## config.mk

```make
export PLATFORM = ihp-sg13g2
export DESIGN_NAME = descriptor_sequencer
export DESIGN_NICKNAME = d
export VERILOG_FILES = /design/src/rtl/descriptor_sequencer.sv
export SDC_FILE = /design/constraint.sdc
export NUM_CORES = 1
export LEC_CHECK = 0
export BUFFER_PORTS_ARGS = -buffer_cell sg13g2_buf_2
export CAP_MARGIN = 15
export CORE_AREA = 18 18 130 144
export DETAILED_ROUTE_END_ITERATION = 10
export DIE_AREA = 0 0 148 162
export PLACE_DENSITY = 0.8
export SLEW_MARGIN = 30
export SYNTH_ARGS = -nofsm -noshare
export SYNTH_HDL_FRONTEND = slang
export SYNTH_SLANG_ARGS = --single-unit
export TNS_END_PERCENT = 30
```

## constraint.sdc

```tcl
create_clock -name clk -period 1.5 [get_ports clk]
set_clock_uncertainty 0.2 [all_clocks]
set_input_delay 0.3 -clock clk [delete_from_list [all_inputs] [get_ports clk]]
set_output_delay 0.3 -clock clk [all_outputs]
set_load 0.05 [all_outputs]
```

## src/rtl/descriptor_sequencer.sv

```systemverilog
// descriptor_sequencer: time-shares one 8-bin histogram across the subregions of a keypoint window
// and streams the captured bins out as a serial descriptor.
module descriptor_sequencer #(
  parameter int dataW    = 8,
  parameter int SUB_N    = 16,
  parameter int NSUB     = 16,
  parameter int HIST_LAT = 1
) (
  input  logic               clk,
  input  logic               rst_n,
  input  logic               start,
  input  logic               pix_valid,
  output logic               pix_ready,
  input  logic [2:0]         pix_bin,
  input  logic [dataW-1:0]   pix_mag,
  output logic               hist_en,
  output logic               hist_clr,
  output logic [2:0]         hist_bin,
  output logic [dataW-1:0]   hist_mag,
  input  logic [8*dataW-1:0] hist_in,
  output logic               desc_valid,
  input  logic               desc_ready,
  output logic [dataW-1:0]   desc_data,
  output logic [6:0]         desc_idx,
  output logic               desc_last,
  output logic               busy,
  output logic               done
);
  localparam int CW = $clog2(SUB_N + 1);
  typedef enum logic [2:0] {IDLE, CLEAR, ACCUM, DRAIN, EMIT, DONE} state_t;
  state_t             state_q, state_d;
  logic [CW-1:0]      cnt_q, cnt_d;
  logic [3:0]         sub_q, sub_d;
  logic [1:0]         wt_q, wt_d;
  logic [2:0]         bin_q, bin_d;
  logic [8*dataW-1:0] shadow_q, shadow_d;
  assign hist_bin = pix_bin;
  assign hist_mag = pix_mag;
  always_ff @(posedge clk or negedge rst_n) begin
    if (!rst_n) begin
      state_q  <= IDLE;
      cnt_q    <= '0;
      sub_q    <= '0;
      wt_q     <= '0;
      bin_q    <= '0;
      shadow_q <= '0;
    end else begin
      state_q  <= state_d;
      cnt_q    <= cnt_d;
      sub_q    <= sub_d;
      wt_q     <= wt_d;
      bin_q    <= bin_d;
      shadow_q <= shadow_d;
    end
  end
  always_comb begin
    state_d    = state_q;
    cnt_d      = cnt_q;
    sub_d      = sub_q;
    wt_d       = wt_q;
    bin_d      = bin_q;
    shadow_d   = shadow_q;
    pix_ready  = state_q == ACCUM;
    hist_en    = pix_ready && pix_valid;
    hist_clr   = state_q == CLEAR;
    desc_valid = state_q == EMIT;
    busy       = state_q != IDLE;
    done       = state_q == DONE;
    desc_data  = shadow_q[int'(bin_q)*dataW +: dataW];
    desc_idx   = {sub_q, bin_q};
    desc_last  = desc_valid && sub_q == 4'(NSUB - 1) && bin_q == 3'd7;
    case (state_q)
      IDLE: begin
        state_d = start ? CLEAR : IDLE;
        sub_d   = start ? '0 : sub_q;
      end
      CLEAR: begin
        state_d = ACCUM;
        cnt_d   = '0;
      end
      ACCUM: if (hist_en) begin
        cnt_d = cnt_q + 1'b1;
        if (cnt_q == CW'(SUB_N - 1)) begin
          state_d = DRAIN;
          wt_d    = '0;
        end
      end
      // hist_in only reflects the final sample HIST_LAT cycles after it was accepted
      DRAIN: begin
        wt_d = wt_q + 1'b1;
        if (wt_q == 2'(HIST_LAT - 1)) begin
          shadow_d = hist_in;
          state_d  = EMIT;
          bin_d    = '0;
        end
      end
      EMIT: if (desc_ready) begin
        bin_d = bin_q + 1'b1;
        if (bin_q == 3'd7) begin
          state_d = sub_q == 4'(NSUB - 1) ? DONE : CLEAR;
          sub_d   = sub_q == 4'(NSUB - 1) ? sub_q : sub_q + 1'b1;
        end
      end
      DONE:    state_d = IDLE;
      default: state_d = IDLE;
    endcase
  end
endmodule

```

==> run summary, run 1 <==
outcome -> complete, but fails checks
failing checks -> max-fanout violations, negative setup slack
period utilization -> 1.13
destination of the worst hold path -> state_q[0]$_DFFE_PN0P_
DR vias/cell -> 6.28
Mean Syn Cell Area -> 24.4 um2
Simple-Gate Fraction of Synth Area -> 0.0621
worst-path fanout max -> 5
area grow syn2layout -> 38.1%
post-synthesis mux area share -> 0.275
Total GRT Usage -> 0.0924
hold slack -> 0.0334 ns
compound-cell area share of the yosys netlist -> 0.0477
Root Driver -> buf_4
Reg2Reg Depth -> 6
Syn. warnings -> 1
postcts setup bufs -> 0
FP Rows -> 33
Slew HR -> 0.908
pin count of the biggest net entering global routing -> 17
Die W -> 148 um
Max Slew Vio Count -> 0
Hold Vio Cnt, Final -> 0
drt drc -> 0
final setup fails -> 11
fillcell total -> 537
die height -> 162 um
GP Congestion -> 0.574
Mapped Cells -> 293
Setup Crit Path Kind -> reg2out
# H-tree levels -> 4
IO buf count -> 90
DR iter-0 viols -> 155
crit path capture type -> output pin
Final Non-Filler Cells -> 493
Seq/Total Area, Yosys -> 0.555
Netlist cell types -> 29
vias in the first global route -> 3,316
Taps Inserted -> 0
fin nets -> 560
Starting Density -> 0.515
Hold Path Depth -> 3
Slew @ Worst Pin -> 0.231 ns
Worst R2R End -> shadow_q[33]$_DFFE_PN0P_
ant diodes -> 0
Final min period -> 1.69 ns
first-pass GRT wire length -> 24,100 um
max-fanout violation count -> 1
reg2reg setup slack -> 0.15 ns
xor/xnor share of the synthesized area -> 0
Post-Syn Area -> 0.00716 mm2
critical path data arrival time -> 1.19 ns
core footprint -> 0.0139 mm2
gr ovfl total -> 0
R2R Path Start -> state_q[2]$_DFFE_PN0P_
Final WS setup -> -0.188 ns
DIE AREA -> 0.0240 mm2
crit start category -> flip-flop
top-level I/O count -> 113
detailed placement HPWL -> 10,800 um
Cells after DPL -> 397
RSZ-0062 raised after global routing -> true
PwrDens -> 1010 mW/mm2
Yosys reg bits -> 81
WL per Instance -> 32.5 um
final core occ -> 0.711
Fmax -> 592 MHz
antenna-violating nets left -> 0
Worst-Skew Late Latency -> 0.34 ns
drt total wl -> 16,000 um
DR vias -> 3,097
Clock Sinks -> 81
P_leak -> 357 nW
Max IR drop VDD -> 0.0112 V
drt pass-1 iters -> 4
Clock Tree Buf Depth -> 2
worst min-delay path class -> in2reg
cts bufs inserted -> 17
CP required -> 1.00 ns
antenna violations before repair -> 0
Worst-path clk slew -> 0.04 ns
Hold Crit Start -> start
CTS tree -> done
layout cell share with drive strength beyond 1 -> 0.308
largest family of logic cells by synthesized area -> multiplexers
Max-Cap Viols -> 0
Post-Syn Nets -> 373
through the flow:
step	total power, W	setup slack (ns)	cell area, um2	TNS, ns
after CTS	0.00979	-0.184	9810	-1.49
after global placement	0.00778	0.129	8070	0
after detailed placement	0.00785	0.0804	8070	0
after global routing	0.0103	-0.253	9880	-2.14
final	0.00993	-0.188	9880	-1.39
after floorplan	0.00710	-0.0181	7190	-0.0502
metal layers:
| metal | routed length (um) | global-route usage |
|---|---|---|
| Metal5 | 5 | 0 |
| Metal3 | 6540 | 0.131 |
| Metal2 | 9060 | 0.252 |
| Metal4 | 399 | 0.00115 |
worst max path at each step:
stage                           startpoint            to  slack [ns]  depth (start not counted)
floorplan           state_q[0]$_DFFE_PN0P_          done       -0.02                          3
global placement      bin_q[2]$_DFFE_PN0P_  desc_data[3]        0.13                          4
detailed placement    bin_q[2]$_DFFE_PN0P_  desc_data[0]        0.08                          4
CTS                   bin_q[2]$_DFFE_PN0P_  desc_data[0]       -0.18                          4
global route          bin_q[2]$_DFFE_PN0P_  desc_data[0]       -0.25                          4
finish                bin_q[2]$_DFFE_PN0P_  desc_data[0]       -0.19                          4
worst max-delay path: stages (launching register included):
cell	delay (ns)
dfrbpq_2	0.22
buf_8	0.11
mux4_1	0.26
mux2_2	0.17
buf_8	0.10
registers in the layout, summed over array words and instances (netlist names):
signal	flops
wt_q	2
bin_q	3
sub_q	4
state_q	3
cnt_q	5
shadow_q	64
report_power, final:
group | switching (W) | total [W] | internal [W]
registers | 0.000510 | 0.00483 | 0.00432
logic | 0.00156 | 0.00366 | 0.00210
clock network | 0.000607 | 0.00144 | 0.000834
total | 0.00267 | 0.00993 | 0.00726
what timing repair did:
action | 4_1_cts | 5_1_grt
pin swaps | 3 | 0
resized for setup | 39 | 13
hold buffers | 64 | 0
hold endpoints to repair | 64 | 0
endpoints found under the setup margin | 15 | 15
cell families (layout without fill, tap and decap cells):
| kind of cell | Yosys count | count (layout) |
|---|---|---|
| buffers and inverters | 40 | 240 |
| AND/OR/NAND/NOR | 46 | 46 |
| AO/OA/AOI/OAI | 35 | 35 |
| flip-flops | 81 | 81 |
| multiplexers | 91 | 91 |
cells in the mapped netlist, drive strengths merged:
master / n / area share
and2: 3 / 0.0038
mux4: 16 / 0.085
a22oi: 3 / 0.0045
mux2: 75 / 0.19
nor2: 3 / 0.0035
nand2b: 2 / 0.0025
o21ai: 21 / 0.027
or2: 1 / 0.0013
a21oi: 7 / 0.0089
nand3b: 2 / 0.0035
and4: 3 / 0.0061
dfrbpq: 81 / 0.55
a221oi: 2 / 0.0041
nand4: 3 / 0.0046
nor4: 1 / 0.0015
nand3: 3 / 0.0038
nor2b: 4 / 0.0051
nand2: 9 / 0.0091
inv: 12 / 0.0091
nor3: 10 / 0.014
buf: 28 / 0.051
or3: 2 / 0.0035
a21o: 2 / 0.0035
cell usage in the layout (no fill, tap or decap), drive strengths merged:
| cell type | instances |
|---|---|
| or2 | 1 |
| nand4 | 3 |
| a21o | 2 |
| a221oi | 2 |
| nand2b | 2 |
| a21oi | 7 |
| nand2 | 9 |
| nand3 | 3 |
| buf | 149 |
| nor4 | 1 |
| mux2 | 75 |
| dfrbpq | 81 |
| inv | 27 |
| and2 | 3 |
| nor2b | 4 |
| nor2 | 3 |
| nor3 | 10 |
| mux4 | 16 |
| a22oi | 3 |
| and4 | 3 |
| nand3b | 2 |
| o21ai | 21 |
| dlygate4sd3 | 64 |
| or3 | 2 |
final cells by class:
type | instances | area (um2) | area share
sequential | 81 | 3980 | 0.403
multi-input combinational | 172 | 2810 | 0.284
timing repair buffer | 196 | 2540 | 0.257
clock buffer | 17 | 392 | 0.0397
clock inverter | 15 | 81.6 | 0.00826
inverter | 12 | 68.9 | 0.00698
No activity file was read; power rests on OpenSTA's default activity.
==> inputs of run 2 (changes only) <==
- REMOVE_ABC_BUFFERS: default -> 1
==> run 2 against run 1 <==
The run still ends with max-fanout violations, negative setup slack unresolved; first-iteration DRC count up 12%; global-route usage down 0.63 points; wire length down 3.7%; non-clock buffer count up 22; via count down 0.90%; combinational power about the same; critical path type unchanged; largest power group unchanged; highest routed layer is now Metal4.
==> run summary, run 2 (synthesized netlist as in run 1, its figures left out) <==
P_leak -> 341 nW (-4.5%)
Starting Density -> 0.515 (unchanged)
Slew HR -> 0.896 (-0.0124)
crit path capture type -> output pin
cells along the critical path -> buf_8 -> mux4_1 -> mux2_1 -> buf_4
first-pass GRT wire length -> 22,900 um (-4.7%)
FP Rows -> 33 (unchanged)
Slew @ Worst Pin -> 0.262 ns (+0.0312 ns)
Fmax -> 601 MHz (+1.5%)
post-route cell area -> 0.0101 mm2 (+2.1%)
Reg2Reg Depth -> 6 (unchanged)
Metal2 WL -> 8850 um (-2.4%)
crit path from -> bin_q[2]$_DFFE_PN0P_
Reg with most FFs -> shadow_q
Final min period -> 1.66 ns (-0.0248 ns)
leading cell type in the layout, fill and taps excluded -> buf_2
biggest registers after layout -> shadow_q (64), cnt_q (5), sub_q (4)
CP required -> 1.00 ns (about the same)
destination of the worst hold path -> sub_q[2]$_DFFE_PN0P_
drt total wl -> 15,400 um (-3.7%)
hold slack -> 0.0482 ns (+0.0147 ns)
ant diodes -> 0 (unchanged)
failing checks -> max-fanout violations, negative setup slack
core footprint -> 0.0139 mm2 (unchanged)
gr ovfl total -> 0 (unchanged)
area grow syn2layout -> 40.9%
# H-tree levels -> 4 (unchanged)
detailed placement HPWL -> 10,300 um (-5.3%)
max FFs per register -> 64 (unchanged)
Hold Crit Start -> start
antenna violations before repair -> 0 (unchanged)
Clock Tree Buf Depth -> 2 (unchanged)
layout cell share with drive strength beyond 1 -> 0.307 (-0.00152)
Clock Sinks -> 81 (unchanged)
final core occ -> 0.726 (+0.0148)
pin count of the biggest net entering global routing -> 17 (unchanged)
R2R Path Start -> state_q[2]$_DFFE_PN0P_
reg2reg setup slack -> 0.03 ns (-0.12 ns)
Root Driver -> buf_4
cts bufs inserted -> 17 (unchanged)
outcome -> complete, but fails checks
vias in the first global route -> 3,271 (-1.4%)
Die W -> 148 um (unchanged)
drt drc -> 0 (unchanged)
IO buf count -> 90 (unchanged)
Max IR drop VDD -> 0.0138 V (+23%)
CP peak stage delay -> 0.24 ns (-0.02 ns)
Taps Inserted -> 0 (unchanged)
final setup fails -> 9 (-2)
max-fanout violation count -> 1 (unchanged)
crit start category -> flip-flop
Max Slew Vio Count -> 0 (unchanged)
Worst R2R End -> shadow_q[20]$_DFFE_PN0P_
critical path data arrival time -> 1.16 ns (-0.03 ns)
drt pass-1 iters -> 4 (unchanged)
DR iter-0 viols -> 174 (+12%)
die height -> 162 um (unchanged)
Max-Cap Viols -> 0 (unchanged)
most frequent cells in the layout -> buf_2, mux2_1, dfrbpq_1, dlygate4sd3_1
Worst-path clk slew -> 0.03 ns (about the same)
Worst-Skew Late Latency -> 0.33 ns (about the same)
DIE AREA -> 0.0240 mm2 (unchanged)
worst-path fanout max -> 6 (+1)
top sig layer -> Metal4
fillcell total -> 549 (+2.2%)
PwrDens -> 974 mW/mm2 (-3.1%)
Hold Vio Cnt, Final -> 0 (unchanged)
WL per Instance -> 29.9 um (-7.8%)
DR vias/cell -> 5.96 (-5.1%)
Metal3 wire len -> 6110 um (-6.6%)
top-level I/O count -> 113 (unchanged)
GP Congestion -> 0.569 (-0.89%)
antenna-violating nets left -> 0 (unchanged)
Hold Path Depth -> 3 (unchanged)
Metal4 wire len -> 460 um (+15%)
Setup Crit Path Kind -> reg2out
fin nets -> 582 (+3.9%)
DR vias -> 3,069 (-0.90%)
period utilization -> 1.11 (-0.0165)
Final WS setup -> -0.163 ns (+0.0248 ns)
worst min-delay path class -> in2reg
Total GRT Usage -> 0.0861 (-0.00629)
slowest cell on the critical path -> mux4_1
RSZ-0062 raised after global routing -> true
CTS tree -> done
area of placed instances -> 0.00803 mm2 (-0.47%)
## run 2: changes by cell type in the layout (fill, tap and decap cells not counted), moves of 2 or more
cell	delta
buf_8	-6
mux2_1	+8
dfrbpq_1	+2
buf_2	+10
buf_4	+9
inv_2	-2
buf_1	+7
dfrbpq_2	-2
mux2_2	-8
inv_8	+2
## run 2: metrics by stage
step | TNS [ns] | power (W) | setup WS [ns] | cells
finish | -1.26 | 0.00982 | -0.163 | 515
global placement | 0 | 0.00762 | 0.0464 | 400
CTS | -1.32 | 0.00949 | -0.164 | 500
detailed placement | 0 | 0.00774 | 0.00421 | 400
floorplan | -86.02 | 0.00696 | -1.27 | 265
global route | -2.49 | 0.0102 | -0.235 | 515
## run 2: what timing repair did
| item | 4_1_cts | 5_1_grt |
|---|---|---|
| pin swaps | 2 | 5 |
| endpoints found under the setup margin | 15 | 63 |
| gates cloned | 0 | 0 |
| setup buffers | 4 | 14 |
| hold endpoints to repair | 64 | 1 |
| resized for setup | 43 | 22 |
| hold buffers | 64 | 1 |
## run 2: metal layers
layer | up-vias | GRT usage
Metal2 | 1418 | 0.232
Metal4 | 0 | 0.00269
Metal3 | 75 | 0.123
Metal5 | - | 0
Metal1 | 1576 | -
## run 2: layout make-up
cell class / instances / area (um2) / share of cell area
inverters: 12 / 90.7 / 0.00900
repair buffers: 218 / 2730 / 0.271
clock buffers: 17 / 392 / 0.0389
flip-flops and latches: 81 / 3980 / 0.395
multi-input cells: 172 / 2810 / 0.278
clock inverters: 15 / 81.6 / 0.00810
## run 2: worst max path at each step
stage | to | slack [ns] | depth (start not counted)
after floorplan | shadow_q[0]$_DFFE_PN0P_ | -1.27 | 3
after global placement | desc_data[2] | 0.05 | 4
after detailed placement | desc_data[2] | 0.004 | 4
after CTS | desc_data[1] | -0.16 | 4
after global routing | desc_data[6] | -0.23 | 4
final | desc_data[6] | -0.16 | 4
## run 2: report_power, final
group	switching [W]	internal (W)
Clock	0.000577	0.000833
Combinational	0.00160	0.00207
Sequential	0.000427	0.00432
Total	0.00260	0.00722
## run 2: critical path: cells and delay by family, from the launching register on
| family | cells | cell delay, ns |
|---|---|---|
| multiplexers | 2 | 0.38 |
| buffers and inverters | 2 | 0.23 |
| flip-flops | 1 | 0.23 |
